`config.mk`:
```
export PLATFORM = asap7
export DESIGN_NAME = vga_timing_gen_flat
export DESIGN_NICKNAME = d
export VERILOG_FILES = /design/src/rtl/vga_timing_pkg.sv /design/src/rtl/vga_timing_gen_if.sv /design/src/rtl/vga_axis_counter.sv /design/src/rtl/vga_timing_gen.sv /design/src/flat_wrapper.sv
export SDC_FILE = /design/constraint.sdc
export NUM_CORES = 1
export LEC_CHECK = 0
export BUFFER_PORTS_ARGS = -buffer_cell BUFx4_ASAP7_75t_R
export CORE_UTILIZATION = 51
export CORNER = TC
export DETAILED_ROUTE_END_ITERATION = 6
export GPL_ROUTABILITY_DRIVEN = 0
export PLACE_DENSITY_LB_ADDON = 0.15
export SYNTH_ARGS = -nofsm -noshare
export SYNTH_HDL_FRONTEND = slang
export SYNTH_SLANG_ARGS = --single-unit
export TNS_END_PERCENT = 10
```
`constraint.sdc`:
```
# times in ps, capacitances in fF
create_clock -name clk -period 280 [get_ports clk]
set_clock_uncertainty 20 [all_clocks]
set_input_delay 42 -clock clk [delete_from_list [all_inputs] [get_ports clk]]
set_output_delay 42 -clock clk [all_outputs]
set_load 2 [all_outputs]
```
`src/rtl/vga_timing_pkg.sv`:
```
// Shared raster constants and types for the timing generator, pixel_color and sprite logic.
package vga_timing_pkg;
    localparam int H_DISPLAY   = 640;
    localparam int H_FRONT     = 16;
    localparam int H_SYNC      = 96;
    localparam int H_BACK      = 48;
    localparam int V_DISPLAY   = 480;
    localparam int V_BOTTOM    = 10;
    localparam int V_SYNC      = 2;
    localparam int V_TOP       = 33;
    localparam int H_TOTAL     = H_DISPLAY + H_FRONT + H_SYNC + H_BACK;
    localparam int V_TOTAL     = V_DISPLAY + V_BOTTOM + V_SYNC + V_TOP;
    localparam int SPRITE_SIZE = 16;
    localparam int POS_W       = 10;
    localparam int FRAME_W     = 10;

    typedef logic [POS_W-1:0]   pos_t;
    typedef logic [FRAME_W-1:0] frame_t;

    function automatic logic in_window(input int p, input int start, input int len);
        return (p >= start) && (p < start + len);
    endfunction
endpackage

```
`src/rtl/vga_timing_gen_if.sv`:
```
// Raster timing bundle: the generator (master) drives position, syncs and strobes; the consumer drives enable.
interface vga_timing_gen_if;
    import vga_timing_pkg::*;

    logic   enable;
    pos_t   hpos;
    pos_t   vpos;
    logic   hsync;
    logic   vsync;
    logic   visible;
    logic   line_start;
    logic   frame_start;
    frame_t frame_count;

    modport master (
        input  enable,
        output hpos, vpos, hsync, vsync, visible, line_start, frame_start, frame_count
    );

    modport slave (
        output enable,
        input  hpos, vpos, hsync, vsync, visible, line_start, frame_start, frame_count
    );
endinterface

```
`src/rtl/vga_axis_counter.sv`:
```
// One raster axis: wrap counter with step-in, combinational wrap-out and a window decode
// registered from the next-state count so it lines up with pos. vis_nxt feeds the top's visible flop.
module vga_axis_counter
    import vga_timing_pkg::*;
#(
    parameter int TOTAL     = 800,
    parameter int WIN_START = 656,
    parameter int WIN_LEN   = 96,
    parameter int VIS_LEN   = 640
) (
    input  logic clk,
    input  logic rst,
    input  logic step,
    output pos_t pos,
    output logic wrap,
    output logic win,
    output logic vis_nxt
);
    pos_t pos_nxt;

    always_comb begin
        wrap    = step && (pos == pos_t'(TOTAL - 1));
        pos_nxt = pos;
        if (step) begin
            pos_nxt = wrap ? '0 : pos + pos_t'(1);
        end
        vis_nxt = int'(pos_nxt) < VIS_LEN;
    end

    always_ff @(posedge clk) begin
        if (rst) begin
            pos <= '0;
            win <= in_window(0, WIN_START, WIN_LEN);
        end else begin
            pos <= pos_nxt;
            win <= in_window(int'(pos_nxt), WIN_START, WIN_LEN);
        end
    end
endmodule

```
`src/rtl/vga_timing_gen.sv`:
```
// Raster timing source: h counter steps on enable, its wrap steps the v counter; strobes and
// frame_count register on the same edge as the counters, so every output is mutually aligned.
module vga_timing_gen #(
    parameter int H_DISPLAY       = vga_timing_pkg::H_DISPLAY,
    parameter int H_FRONT         = vga_timing_pkg::H_FRONT,
    parameter int H_SYNC          = vga_timing_pkg::H_SYNC,
    parameter int H_BACK          = vga_timing_pkg::H_BACK,
    parameter int V_DISPLAY       = vga_timing_pkg::V_DISPLAY,
    parameter int V_BOTTOM        = vga_timing_pkg::V_BOTTOM,
    parameter int V_SYNC          = vga_timing_pkg::V_SYNC,
    parameter int V_TOP           = vga_timing_pkg::V_TOP,
    parameter bit SYNC_ACTIVE_LOW = 1'b1
) (
    input  logic clk,
    input  logic rst,
    vga_timing_gen_if.master vga
);
    import vga_timing_pkg::*;

    localparam int HT = H_DISPLAY + H_FRONT + H_SYNC + H_BACK;
    localparam int VT = V_DISPLAY + V_BOTTOM + V_SYNC + V_TOP;

    pos_t   h_pos, v_pos;
    logic   h_wrap, v_wrap;
    logic   h_win, v_win;
    logic   h_vis_nxt, v_vis_nxt;
    logic   visible_q, line_start_q, frame_start_q;
    frame_t frame_count_q;

    vga_axis_counter #(
        .TOTAL     (HT),
        .WIN_START (H_DISPLAY + H_FRONT),
        .WIN_LEN   (H_SYNC),
        .VIS_LEN   (H_DISPLAY)
    ) u_h (
        .clk     (clk),
        .rst     (rst),
        .step    (vga.enable),
        .pos     (h_pos),
        .wrap    (h_wrap),
        .win     (h_win),
        .vis_nxt (h_vis_nxt)
    );

    // v only steps on an h wrap, so its wrap already means "entering (0,0)".
    vga_axis_counter #(
        .TOTAL     (VT),
        .WIN_START (V_DISPLAY + V_BOTTOM),
        .WIN_LEN   (V_SYNC),
        .VIS_LEN   (V_DISPLAY)
    ) u_v (
        .clk     (clk),
        .rst     (rst),
        .step    (h_wrap),
        .pos     (v_pos),
        .wrap    (v_wrap),
        .win     (v_win),
        .vis_nxt (v_vis_nxt)
    );

    always_ff @(posedge clk) begin
        if (rst) begin
            visible_q     <= 1'b1;
            line_start_q  <= 1'b0;
            frame_start_q <= 1'b0;
            frame_count_q <= '0;
        end else begin
            visible_q     <= h_vis_nxt && v_vis_nxt;
            line_start_q  <= h_wrap;
            frame_start_q <= v_wrap;
            if (v_wrap) begin
                frame_count_q <= frame_count_q + frame_t'(1);
            end
        end
    end

    // Polarity is a constant inversion of the registered window, still one flop deep.
    assign vga.hsync       = h_win ^ SYNC_ACTIVE_LOW;
    assign vga.vsync       = v_win ^ SYNC_ACTIVE_LOW;
    assign vga.hpos        = h_pos;
    assign vga.vpos        = v_pos;
    assign vga.visible     = visible_q;
    assign vga.line_start  = line_start_q;
    assign vga.frame_start = frame_start_q;
    assign vga.frame_count = frame_count_q;
endmodule

```
`src/flat_wrapper.sv`:
```
// flat-port wrapper written by rule: the top's interface ports become plain ports
module vga_timing_gen_flat import vga_timing_pkg::*;
#(
    parameter int H_DISPLAY       = vga_timing_pkg::H_DISPLAY,
    parameter int H_FRONT         = vga_timing_pkg::H_FRONT,
    parameter int H_SYNC          = vga_timing_pkg::H_SYNC,
    parameter int H_BACK          = vga_timing_pkg::H_BACK,
    parameter int V_DISPLAY       = vga_timing_pkg::V_DISPLAY,
    parameter int V_BOTTOM        = vga_timing_pkg::V_BOTTOM,
    parameter int V_SYNC          = vga_timing_pkg::V_SYNC,
    parameter int V_TOP           = vga_timing_pkg::V_TOP,
    parameter bit SYNC_ACTIVE_LOW = 1'b1
)
  (clk, rst, vga_enable, vga_hpos, vga_vpos, vga_hsync, vga_vsync, vga_visible, vga_line_start, vga_frame_start, vga_frame_count);
  vga_timing_gen_if vga_i ();
  input  logic clk;
  input  logic rst;
  input wire logic [$bits(vga_i.enable)-1:0] vga_enable;
  output wire logic [$bits(vga_i.hpos)-1:0] vga_hpos;
  output wire logic [$bits(vga_i.vpos)-1:0] vga_vpos;
  output wire logic [$bits(vga_i.hsync)-1:0] vga_hsync;
  output wire logic [$bits(vga_i.vsync)-1:0] vga_vsync;
  output wire logic [$bits(vga_i.visible)-1:0] vga_visible;
  output wire logic [$bits(vga_i.line_start)-1:0] vga_line_start;
  output wire logic [$bits(vga_i.frame_start)-1:0] vga_frame_start;
  output wire logic [$bits(vga_i.frame_count)-1:0] vga_frame_count;
  assign vga_i.enable = vga_enable;
  assign vga_hpos = vga_i.hpos;
  assign vga_vpos = vga_i.vpos;
  assign vga_hsync = vga_i.hsync;
  assign vga_vsync = vga_i.vsync;
  assign vga_visible = vga_i.visible;
  assign vga_line_start = vga_i.line_start;
  assign vga_frame_start = vga_i.frame_start;
  assign vga_frame_count = vga_i.frame_count;
  vga_timing_gen #(.H_DISPLAY(H_DISPLAY), .H_FRONT(H_FRONT), .H_SYNC(H_SYNC), .H_BACK(H_BACK), .V_DISPLAY(V_DISPLAY), .V_BOTTOM(V_BOTTOM), .V_SYNC(V_SYNC), .V_TOP(V_TOP), .SYNC_ACTIVE_LOW(SYNC_ACTIVE_LOW)) u_core (.clk(clk), .rst(rst), .vga(vga_i));
endmodule
```
=== After elaboration in Yosys (flattened, before gate mapping) ===
Cells that the tools add are included.

* Muxes and demuxes: 4
* Reductions and logical operators: 5
* Bitwise gates (word level): 2
* Magnitude comparators: 6
* Add/sub/neg operators: 3
* Equality and inequality tests: 2

{| class="wikitable"
|+ Operators with widths
! operator !! number
|-
| $mux W10 || 4
|-
| $add A10 B1 Y10 const B || 3
|-
| $eq A10 B10 Y1 const B || 2
|-
| $lt A10 B10 Y1 const B || 2
|-
| $lt A10 B9 Y1 const B || 2
|-
| $ge A10 B10 Y1 const B || 1
|-
| $ge A10 B9 Y1 const B || 1
|-
| $logic_and A1 B1 Y1 || 5
|-
| $not A1 Y1 || 2
|}

* Logic and storage cells: 30
* Register bits after elaboration: 35
* Output and inout port bits: 35

=== Depth between registers and ports, before layout ===
Gate-level depths: netlist (run 1).

* Word-level depth: 7
* Gate-level depth with buffers: 7
* Gate-level depth less buffers: 5

=== Hierarchy ===
A second synthesis (run 1) with hierarchy kept.

* Cells, all modules: 213
* Area total of the unflattened synthesis: 25.952 µm²

{| class="wikitable"
|+ By module, submodules not included
! module !! area an instance (µm²) !! cells an instance !! seq. area each (µm²) !! instances
|-
| vga_axis_counter at u_core.u_v || 9.579 || 79 || 3.208 || 1
|-
| vga_timing_gen || 8.223 || 67 || 3.791 || 1
|-
| vga_axis_counter at u_core.u_h || 8.150 || 67 || 3.208 || 1
|}

=== Worst setup path before layout (run 1) ===
OpenSTA, ideal clock, no wires.

* Kind: register to register
* From: register u_core.u_v.pos[1]
* To: register u_core.u_v.pos[7]
* Clock period less this slack: 308.9 ps
* Cell stages (with the launch flop): 7
* Path buffers: 1
* Path slack: -28.9 ps
* Setup time: 14.9 ps
* Data arrival time: 274.0 ps
* Required time: 245.1 ps
* Cells stage by stage: DFFHQNx1 OR4x1 OR5x1 BUFx3 OR5x1 XNOR2x1 AND2x4

* Word-level cells in the longest chain between the ends: 4
* Elaborated cells between the ends (all ways): 5

{| class="wikitable"
|+ Ends and longest elaborated chain
! what !! RTL line !! RTL
|-
| from (decl) || vga_axis_counter.sv:14 || <nowiki>output pos_t pos,</nowiki>
|-
| from (signal assigned) || vga_axis_counter.sv:35 || <nowiki>pos <= pos_nxt;</nowiki>
|-
| parallel branches: the longest is 2 deep, another holds $add A10 B1 Y10 || - ||
|-
| $mux W10 * || vga_axis_counter.sv:25 || <nowiki>pos_nxt = wrap ? '0 : pos + pos_t'(1);</nowiki>
|-
| $mux W10 * || vga_axis_counter.sv:24 || <nowiki>if (step) begin</nowiki>
|}

Mark *: on every way between the ends.
A chain may end at the register's enable or synchronous reset.

=== Worst setup path in the final report (run 1) ===
* From: register u_core.u_h.pos[1]
* To: register u_core.frame_count_q[7], in the netlist u_core.vga.frame_count[7]

* Word-level cells in the longest chain between the ends: 3

{| class="wikitable"
|+ Ends and longest elaborated chain
! what !! RTL line !! RTL
|-
| from (decl) || vga_axis_counter.sv:14 ||
|-
| from (signal assigned) || vga_axis_counter.sv:35 ||
|-
| $eq A10 B10 Y1 || vga_axis_counter.sv:22 || <nowiki>wrap = step && (pos == pos_t'(TOTAL - 1));</nowiki>
|-
| $logic_and A1 B1 Y1 (2 in a row) || vga_axis_counter.sv:22 ||
|-
| to (signal assigned) || vga_timing_gen.sv:72 || <nowiki>frame_count_q <= frame_count_q + frame_t'(1);</nowiki>
|-
| to (decl) || vga_timing_gen.sv:28 || <nowiki>frame_t frame_count_q;</nowiki>
|}

Every way passes these cells.

==> impl_summary.log, run 1 <==
[metrics] M4 global-route usage: 0.0317
[metrics] CTS tree: done
[metrics] nature of the critical path startpoint: flip-flop
[metrics] Diodes inserted: 0
[metrics] Post-Syn Area: 28.1 um2
[metrics] critical path data required time: 302 ps
[metrics] clock-pin transition on the worst setup and hold timing paths: 35 ps
[metrics] routed wire length on M4: 63 um
[metrics] Synthesis Warnings: 1
[metrics] total negative slack for setup checks: -112 ps
[metrics] unrepaired setup endpoints after global routing: true
[metrics] unique cell type count in the Yosys netlist: 33
[metrics] worst setup path start: u_core.u_h.pos[1]
[metrics] Fin Hold WS: 7.17 ps
[metrics] count of TritonRoute iterations in the first routing pass: 4
[metrics] critical path capture point type: flip-flop
[metrics] I/O Pins: 38
[metrics] global routing M2 resource utilization: 0.192
[metrics] PD cells: 6530 nW/um2
[metrics] synth top area cells: DFFHQNx1 (36%), INVx1 (5.3%), XNOR2x2 (5.1%), AND3x1 (4.7%), OR4x1 (4.4%)
[metrics] worst-case vdd ir drop: about 1900 uV
[metrics] Worst EP arrival: 320 ps
[metrics] combined global-route utilization of all metal layers: 0.0865
[metrics] antenna-violating nets left: 0
[metrics] starting utilization of the core area: 0.521
[metrics] core region area: 53.9 um2
[metrics] via density per instance: 6.47
[metrics] final cell count without fillers: 369
[metrics] number of DRC violations after detailed-routing iteration 0: 18
[metrics] area of all placed cells without fillers: 39.4 um2
[metrics] setup slack after placement: -18.0 ps
[metrics] area added between synthesis and finish: 40.1%
[metrics] total length of routed wires: 603 um
[metrics] M2 routed wirelength after detailed routing: 237 um
[metrics] M3 demand-to-capacity share in global routing: 0.169
[metrics] maximum clock rate: 3.36 GHz
[metrics] GRT overflow: 0
[metrics] Max clock buf depth: 2
[metrics] average cell area after synthesis: 0.126 um2
[metrics] violations in the final reports: negative setup slack
[metrics] peak-usage layer in the global routing report: M2
[metrics] floorplan row count: 27
[metrics] cell taking the most area after synthesis: DFFHQNx1
[metrics] most frequent cells after synthesis: DFFHQNx1 (35), INVx1 (34), AND3x1 (15)
[metrics] actual transition at the worst max-transition pin: between 60 and 70 ps
[metrics] Max FO, Critical Path: 6
[metrics] final HPWL from detailed placement: between 400 and 500 um
[metrics] proportion of netlist area held by the largest area contributor: 0.363
[metrics] synthesized netlist cell count: approximately 220
[metrics] post-synthesis sequential element count: 35
[metrics] CTS Buf Count: 5
[metrics] total nets after synthesis: 226
[metrics] total of endpoints with negative setup slack in the final report: 14
[metrics] ys flop type: DFFHQNx1
[metrics] area after detailed placement: roughly 37 um2
[metrics] Die Span X: 9.42 um
[metrics] Die Footprint: 88.8 um2
[metrics] share of async-settable or async-resettable flops after synthesis: 0
[metrics] most frequent cell after synthesis: DFFHQNx1
[metrics] Final Hold Fails: 0
[metrics] Sink Count: 35
[metrics] worst slew margin relative to its limit: 0.795
[metrics] largest net degree at the start of global routing: 20
[metrics] Critical Setup Path Class: flip-flop to flip-flop
[metrics] max-cap viol count: 0
[metrics] ratio of cells with drive above 1 in the final layout: 0.508
[metrics] vias in the first global route: roughly 2,200
[metrics] leak pwr: 46.6 nW
[metrics] sequential share of the synthesized area: 0.363
[metrics] share of the clock period used by the worst path after layout: 1.06
[metrics] Worst Hold Class: input pin to flip-flop
[metrics] number of buffer cells added on primary ports: 37
[metrics] number of cells after detailed placement: 357
[metrics] DRC violations left: 0
[metrics] Hold Crit Start: rst
[metrics] final critical-path required period: about 300 ps
[metrics] global-route wire length before repair: 972 um
[metrics] vertical die dimension: 9.42 um
[metrics] cell chosen for the clock root: BUFx2
[metrics] number of pins with negative max-slew slack in the final report: 0
[metrics] detailed-routed wire length on M3: 284 um
[metrics] routed length per instance: 1.63 um
[metrics] source of the worst register-to-register timing path: u_core.u_h.pos[1]
[metrics] status: finished with violations
[metrics] count of vias placed by the detailed router: 2,387
[metrics] clock network latency to the later pin of the worst-skew pair: 53 ps
[metrics] H-tree levels: 2
[metrics] net count of the finished layout: 317
[metrics] Worst Setup Slack, final: -17.9 ps
## registers in the layout, summed over array words and instances, names as in the netlist
register	flops
u_core.u_h.pos	10
u_core.u_h.win	1
u_core.u_v.pos	10
u_core.u_v.win	1
u_core.vga.frame_count	10
u_core.vga.frame_start	1
u_core.vga.line_start	1
u_core.vga.visible	1
## per-stage QoR
stage | total power [mW] | utilization
finish | 0.257 | 0.730
global route | 0.263 | 0.730
CTS | 0.258 | 0.718
detailed placement | 0.174 | 0.693
global placement | 0.174 | 0.693
floorplan | 0.167 | -
## layer usage
metal / share of wire / up-vias
M7: 0 / -
M6: 0 / 0
M5: 0.030 / 0
M4: 0.10 / 24
M3: 0.47 / 145
M2: 0.39 / 1257
M1: - / 961
## cell type report
| cell class | instances | area (um2) |
|---|---|---|
| multi-input combinational | 139 | 16.1 |
| fill | 292 | 14.6 |
| sequential | 35 | 10.2 |
| timing repair buffer | 96 | 9.10 |
| inverter | 37 | 1.71 |
| tap | 54 | 1.57 |
| clock buffer | 8 | 0.714 |
## cells in the final DEF (no fill, tap or decap)
cell	instances
NOR2x1	7
OR3x1	12
OA31x2	3
AND3x1	15
AOI221x1	1
OA211x2	1
OA21x2	6
AND2x2	13
NOR3x1	2
AND2x4	1
OR5x1	9
AND5x2	5
OR4x1	12
XNOR2x1	2
AO21x1	9
OR2x2	7
AO32x1	1
AO31x2	1
BUFx4	37
NOR2x2	1
OA22x2	1
BUFx3	55
NAND2x1	4
BUFx6f	3
XNOR2x2	9
DFFHQNx1	35
AND4x2	2
NAND3x1	1
AND4x1	6
INVx1	31
INVx2	6
AOI21x1	1
OAI21x1	2
BUFx2	8
AND5x1	4
BUFx10	1
AOI211x1	1
## timing repair
item | 4_1_cts | 5_1_grt
hold endpoints to repair | 4 | 0
setup buffers | 2 | 1
hold buffers | 1 | 0
gates resized for setup | 4 | 7
setup endpoints to repair | 19 | 22
pin swaps | 16 | 4
## path summary, 6_finish.rpt
path / to / slack [ps] / depth (start not counted)
worst max-delay path: u_core.vga.frame_count[7] / -18 / 5
worst min-delay path: u_core.u_h.pos[8] / 7 / 3
worst max register to register: u_core.vga.frame_count[7] / -18 / 5
worst min register to register: u_core.vga.frame_count[6] / 64 / 2
## report_power, final
part | internal (mW) | switching, mW
clock | 0.0400 | 0.0496
combinational | 0.00950 | 0.00864
sequential | 0.148 | 0.00111
## kinds of logic after synthesis
kind of cell / count (synthesis) / synth area share
xor+xnor: 11 / 0.0638
flops: 35 / 0.363
simple gates: 101 / 0.360
buf+inv: 49 / 0.0923
compound gates: 27 / 0.121
## critical path: stages (launching register included)
cell and delay [ps]:
DFFHQNx1 66, OR2x2 35, OR4x1 52, OR5x1 61, XNOR2x2 34, AND2x2 19
Power figures use the tool's default switching activity.
==> inputs of run 2 (changes only) <==
- PLACE_DENSITY: unset -> 0.78
- PLACE_DENSITY_LB_ADDON: 0.15 -> unset
- TNS_END_PERCENT: 10 -> 30
==> run 2 against run 1 <==
Effect of this change: the flow still finishes with violations (negative setup slack); worst setup slack got worse by 2.3 ps; sequential share of layout area fell by 0.35 points; utilization rose by 1.0 points; sequential power barely moved; final cell count rose by 1.6%; non-clock buffer count rose by 6; largest power group unchanged; critical endpoint unchanged; critical path depth did not move.
==> impl_summary.log, run 2 (synthesis gave the netlist of run 1 again) <==
[metrics] hold depth: 3
[metrics] Worst Setup Slack, final: -20.2 ps
[metrics] reg-to-reg endpoint: u_core.vga.frame_count[7]
[metrics] floorplan row count: 27
[metrics] clock network latency to the later pin of the worst-skew pair: 53 ps
[metrics] number of pins with negative max-slew slack in the final report: 0
[metrics] area of all placed cells without fillers: 39.9 um2
[metrics] Worst EP arrival: about 320 ps
[metrics] area after detailed placement: approximately 37 um2
[metrics] clock-pin transition on the worst setup and hold timing paths: ~34 ps
[metrics] max-cap viol count: 0
[metrics] Critical Setup Path Class: flip-flop to flip-flop
[metrics] core region area: 53.9 um2
[metrics] antenna-violating nets left: 0
[metrics] setup slack after placement: -26.1 ps
[metrics] routed length per instance: 1.75 um
[metrics] GRT overflow: 0
[metrics] area added between synthesis and finish: 42.0%
[metrics] via density per instance: 6.49
[metrics] source of the worst register-to-register timing path: u_core.u_h.pos[1]
[metrics] vertical die dimension: between 9 and 10 um
[metrics] Hold Crit Start: rst
[metrics] net count of the finished layout: between 300 and 400
[metrics] vias in the first global route: roughly 2,200
[metrics] nature of the critical path startpoint: flip-flop
[metrics] unrepaired setup endpoints after global routing: true
[metrics] worst-case vdd ir drop: 1880 uV
[metrics] ratio of cells with drive above 1 in the final layout: 0.520
[metrics] most common library cell in the layout ignoring fill and taps: BUFx3
[metrics] Sink Count: 35
[metrics] total length of routed wires: 657 um
[metrics] Diodes inserted: 0
[metrics] status: finished with violations
[metrics] Final Hold Fails: 0
[metrics] final-layout fill cell count: 272
[metrics] I/O Pins: 38
[metrics] worst slew margin relative to its limit: 0.787
[metrics] largest net degree at the start of global routing: 12
[metrics] leak pwr: 47.7 nW
[metrics] count of TritonRoute iterations in the first routing pass: 4
[metrics] final critical-path required period: 300 ps
[metrics] end point of the most critical hold path: u_core.u_h.pos[8]
[metrics] Max clock buf depth: 2
[metrics] actual transition at the worst max-transition pin: 68.0 ps
[metrics] DRC violations left: 0
[metrics] total of endpoints with negative setup slack in the final report: 16
[metrics] Max FO, Critical Path: 8
[metrics] count of vias placed by the detailed router: 2,433
[metrics] Die Span X: 9.42 um
[metrics] CTS Buf Count: 5
[metrics] H-tree levels: 2
[metrics] share of the clock period used by the worst path after layout: 1.07
[metrics] overall power consumption: 253 uW
[metrics] combined global-route utilization of all metal layers: 0.0870
[metrics] number of DRC violations after detailed-routing iteration 0: 41
[metrics] critical path data required time: 301 ps
[metrics] Worst Hold Class: input pin to flip-flop
[metrics] critical path capture point type: flip-flop
[metrics] CTS tree: done
[metrics] final HPWL from detailed placement: 488 um
[metrics] Die Footprint: between 80 and 90 um2
[metrics] PD cells: 6330 nW/um2
[metrics] starting utilization of the core area: 0.521
[metrics] number of buffer cells added on primary ports: 37
[metrics] worst reg-to-reg setup slack: -20 ps
[metrics] Fin Hold WS: 8.84 ps
[metrics] most frequent cells in the layout: BUFx3 (61), BUFx4 (37), DFFHQNx1 (35)
[metrics] violations in the final reports: negative setup slack
[metrics] depth of the most critical reg-to-reg path: 5
[metrics] cell chosen for the clock root: BUFx2
[metrics] global-route wire length before repair: 983 um
[metrics] maximum clock rate: 3.33 GHz
run 2: what timing repair did:
item | 4_1_cts | 5_1_grt
hold buffers | 1 | 0
pin swaps | 18 | 12
setup buffers | 2 | 7
setup endpoints to repair | 21 | 23
gates resized for setup | 5 | 6
hold endpoints to repair | 4 | 0
run 2: final cells by class:
| cell class | instances | area, um2 | area share |
|---|---|---|---|
| Multi-Input combinational cell | 139 | 16.2 | 0.405 |
| Sequential cell | 35 | 10.2 | 0.256 |
| Inverter | 37 | 1.68 | 0.0420 |
| Tap cell | 54 | 1.57 | 0.0394 |
| Timing Repair Buffer | 102 | 9.62 | 0.241 |
| Clock buffer | 8 | 0.671 | 0.0168 |
run 2: worst max-delay path: stages, from the launching register on:
cell      delay [ps]
DFFHQNx1          60
OR2x2             32
OR4x2             59
OR5x1             62
XNOR2x2           34
AND2x2            19
run 2: per-stage QoR:
| stage | cells | util | TNS [ps] |
|---|---|---|---|
| floorplan | 223 | - | -228 |
| global placement | 357 | 0.695 | -202 |
| detailed placement | 357 | 0.695 | -256 |
| CTS | 368 | 0.717 | -128 |
| global route | 375 | 0.740 | -207 |
| finish | 375 | 0.740 | -151 |
run 2: power by group:
part / internal (mW) / total [mW] / leakage (nW) / switching (mW)
combinational: 0.0103 / 0.0200 / 39.4 / 0.00969
sequential: 0.148 / 0.149 / 7.66 / 0.000748
clock: 0.0346 / 0.0835 / 0.682 / 0.0489
run 2: worst max-delay path by stage:
| stage | endpoint | startpoint |
|---|---|---|
| 2_1_floorplan | u_core.u_v.pos[8] | u_core.u_v.pos[2] |
| 3_3_place_gp | u_core.vga.frame_count[7] | u_core.u_h.pos[1] |
| 3_5_place_dp | u_core.vga.frame_count[7] | u_core.u_h.pos[1] |
| 4_1_cts | u_core.vga.frame_count[7] | u_core.u_h.pos[1] |
| 5_1_grt | u_core.vga.frame_count[7] | u_core.u_h.pos[1] |
| 6_report | u_core.vga.frame_count[7] | u_core.u_h.pos[1] |
run 2: routing by layer:
layer	GRT usage	vias to the layer above	part of all wire	routed length, um
M1	-	971	-	-
M2	0.189	1291	0.38	250
M3	0.178	152	0.51	335
M4	0.0303	19	0.090	59
M5	0.0234	0	0.017	11
M6	0	0	0	0
M7	0	-	0	0
==> inputs of run 3 (changes only) <==
- CORE_MARGIN: unset -> 1.2
==> run 3 against run 2 <==
Effect of this change: the run ends with negative hold slack, negative setup slack unresolved; count of clock-buffer cells in the layout unchanged; register-to-register slack improved by 4 ps; design area increased by 2.6%; sequential power about the same; combinational power about the same; utilization increased by 5.4 points; worst hold slack got worse by 23 ps; via count increased by 2.2%; critical endpoint is now u_core.vga.visible; sequential cell count unchanged; worst setup slack improved by 4.1 ps; final cell count unchanged.
==> impl_summary.log, run 3 (synthesis gave the netlist of run 1 again) <==
[metrics] top cell family by delay on the critical path: simple AND/OR/NAND/NOR gates
[metrics] core region area: between 50 and 60 um2
[metrics] critical path data required time: 314 ps
[metrics] worst-case vdd ir drop: 3230 uV
[metrics] DRC violations left: 0
[metrics] cell chosen for the clock root: BUFx2
[metrics] Worst Setup Slack, final: -16.0 ps
[metrics] routed wire length on M4: between 60 and 70 um
[metrics] violations in the final reports: negative hold slack, negative setup slack
[metrics] total negative slack for setup checks: -134 ps
[metrics] final critical-path required period: 296 ps
[metrics] Max clock buf depth: 2
[metrics] CTS Buf Count: 5
[metrics] starting utilization of the core area: 0.545
[metrics] cell-by-cell trace of the critical path: OR4x1 -> OR5x1 -> BUFx3 -> OA31x2 -> OR3x1 -> AO31x2
[metrics] largest net degree at the start of global routing: 13
[metrics] unrepaired setup endpoints after global routing: true
[metrics] end point of the most critical hold path: u_core.u_v.pos[9]
[metrics] Die Footprint: between 90 and 100 um2
[metrics] count of TritonRoute iterations in the first routing pass: 4
[metrics] worst slew margin relative to its limit: 0.818
[metrics] net count of the finished layout: 325
[metrics] H-tree levels: 2
[metrics] Worst Hold Class: input pin to flip-flop
[metrics] actual transition at the worst max-transition pin: 58.3 ps
[metrics] number of DRC violations after detailed-routing iteration 0: 23
[metrics] routed length per instance: 1.81 um
[metrics] portion of total power attributed to the clock network: 0.484
[metrics] max-cap viol count: 0
[metrics] GRT overflow: 0
[metrics] power dissipated by switching net loads: 66.3 uW
[metrics] slowest CP cell: DFFHQNx1
[metrics] worst reg-to-reg setup slack: -16 ps
[metrics] antenna-violating nets left: 0
[metrics] overall power consumption: 328 uW
[metrics] final-layout fill cell count: 222
[metrics] status: finished with violations
[metrics] count of vias placed by the detailed router: 2,486
[metrics] nature of the critical path startpoint: flip-flop
[metrics] Critical Setup Path Class: flip-flop to flip-flop
[metrics] Sink Count: 35
[metrics] Worst EP arrival: 330 ps
[metrics] Combinational Power Share: 0.062
[metrics] detailed-routed wire length on M3: 352 um
[metrics] reg-to-reg endpoint: u_core.vga.visible
[metrics] Switching Share: 0.202
[metrics] CTS tree: done
[metrics] clock-pin transition on the worst setup and hold timing paths: 37 ps
[metrics] final HPWL from detailed placement: 503 um
[metrics] source of the worst register-to-register timing path: u_core.u_v.pos[1]
[metrics] Die Span X: 9.82 um
[metrics] number of pins with negative max-slew slack in the final report: 0
[metrics] M2 routed wirelength after detailed routing: 232 um
[metrics] vertical die dimension: 9.82 um
[metrics] clock network latency to the later pin of the worst-skew pair: between 50 and 60 ps
[metrics] depth of the most critical reg-to-reg path: 6
[metrics] Diodes inserted: 0
[metrics] max incr delay on CP: just under 70 ps
[metrics] ratio of cells with drive above 1 in the final layout: 0.523
[metrics] total length of routed wires: 679 um
[metrics] internal power: roughly 260 uW
[metrics] power share of the sequential group: 0.454
[metrics] hold depth: 2
[metrics] PD cells: 8020 nW/um2
[metrics] Max FO, Critical Path: 4
[metrics] critical path capture point type: flip-flop
[metrics] via density per instance: 6.63
[metrics] Hold Crit Start: rst
[metrics] worst path bufs/invs: 1
[metrics] number of buffer cells added on primary ports: 37
[metrics] highest layer used for signal routing: M5
[metrics] Fin Hold WS: -14.1 ps
[metrics] most common library cell in the layout ignoring fill and taps: BUFx3
[metrics] maximum clock rate: 3.38 GHz
[metrics] global-route wire length before repair: about 1100 um
[metrics] total of endpoints with negative setup slack in the final report: 17
[metrics] leak pwr: 49.5 nW
[metrics] Final Hold Fails: 4
[metrics] I/O Pins: 38
[metrics] most frequent cells in the layout: BUFx3 (64), BUFx4 (37), DFFHQNx1 (35)
[metrics] combined global-route utilization of all metal layers: 0.0840
[metrics] vias in the first global route: between 2,000 and 2,500
[metrics] floorplan row count: 26
[metrics] share of the clock period used by the worst path after layout: 1.06
[metrics] area added between synthesis and finish: 45.6%
## run 3: cell count changes in the layout (fill, tap and decap cells not counted), moves of 2 or more
cell / before / now
INVx2: 4 / 6
BUFx4f: 2 / 0
BUFx2: 7 / 5
BUFx24: 0 / 2
BUFx3: 61 / 64
INVx1: 33 / 31
## run 3: timing repair
item                                    CTS  global route
pin swaps                                22             4
endpoints found under the hold margin     4             4
setup buffers                             4             4
resized for setup                         6             8
endpoints found under the setup margin   22            26
## run 3: stage by stage
stage / area, um2 / instances / setup slack (ps) / hold WS, ps / util
floorplan: 28.1 / 223 / -24.5 / 45.1 / -
global placement: 37.6 / 359 / -22.7 / 49.7 / 0.730
detailed placement: 37.6 / 359 / -25.2 / 50.2 / 0.730
CTS: 39.8 / 371 / -13.6 / -14.7 / 0.771
global route: 40.9 / 375 / -20.3 / -15.8 / 0.794
finish: 40.9 / 375 / -16.0 / -14.1 / 0.794
## run 3: how the worst max path moves through the flow
stage / startpoint / to / cells after the start
CTS: u_core.u_v.pos[1] / u_core.vga.visible / 6
floorplan: u_core.u_v.pos[2] / u_core.u_v.pos[8] / 6
finish: u_core.u_v.pos[1] / u_core.vga.visible / 6
detailed placement: u_core.u_h.pos[0] / u_core.vga.frame_count[7] / 5
global placement: u_core.u_h.pos[0] / u_core.vga.frame_count[7] / 5
global route: u_core.u_v.pos[1] / u_core.vga.visible / 6
## run 3: power groups by stage
stage,clock (mW),combinational (mW),sequential (mW)
3_5_place_dp,0,0.0185,0.156
4_1_cts,0.159,0.0199,0.149
5_1_grt,0.163,0.0210,0.149
6_report,0.159,0.0202,0.149
3_3_place_gp,0,0.0183,0.156
2_1_floorplan,0,0.0111,0.156
## run 3: worst register-to-register path, delay by kind of cell, from the launching register on
kind / cells / stage delay [ps]
and+or+nand+nor: 3 / 133
DFF: 1 / 70
AOI/OAI and AO/OA: 2 / 45
buffers and inverters: 1 / 29
## run 3: final cells by class
type | count | area (um2) | area share
multi-input combinational | 139 | 16.3 | 0.397
sequential | 35 | 10.2 | 0.249
timing repair buffer | 104 | 9.81 | 0.240
inverter | 37 | 1.71 | 0.0417
tap | 52 | 1.52 | 0.0370
clock buffer | 8 | 1.44 | 0.0353
## run 3: metal layers
metal	vias up	global-route usage
M6	0	0
M2	1303	0.176
M3	174	0.178
M1	976	-
M7	-	0
M4	33	0.0223
M5	0	0.0296
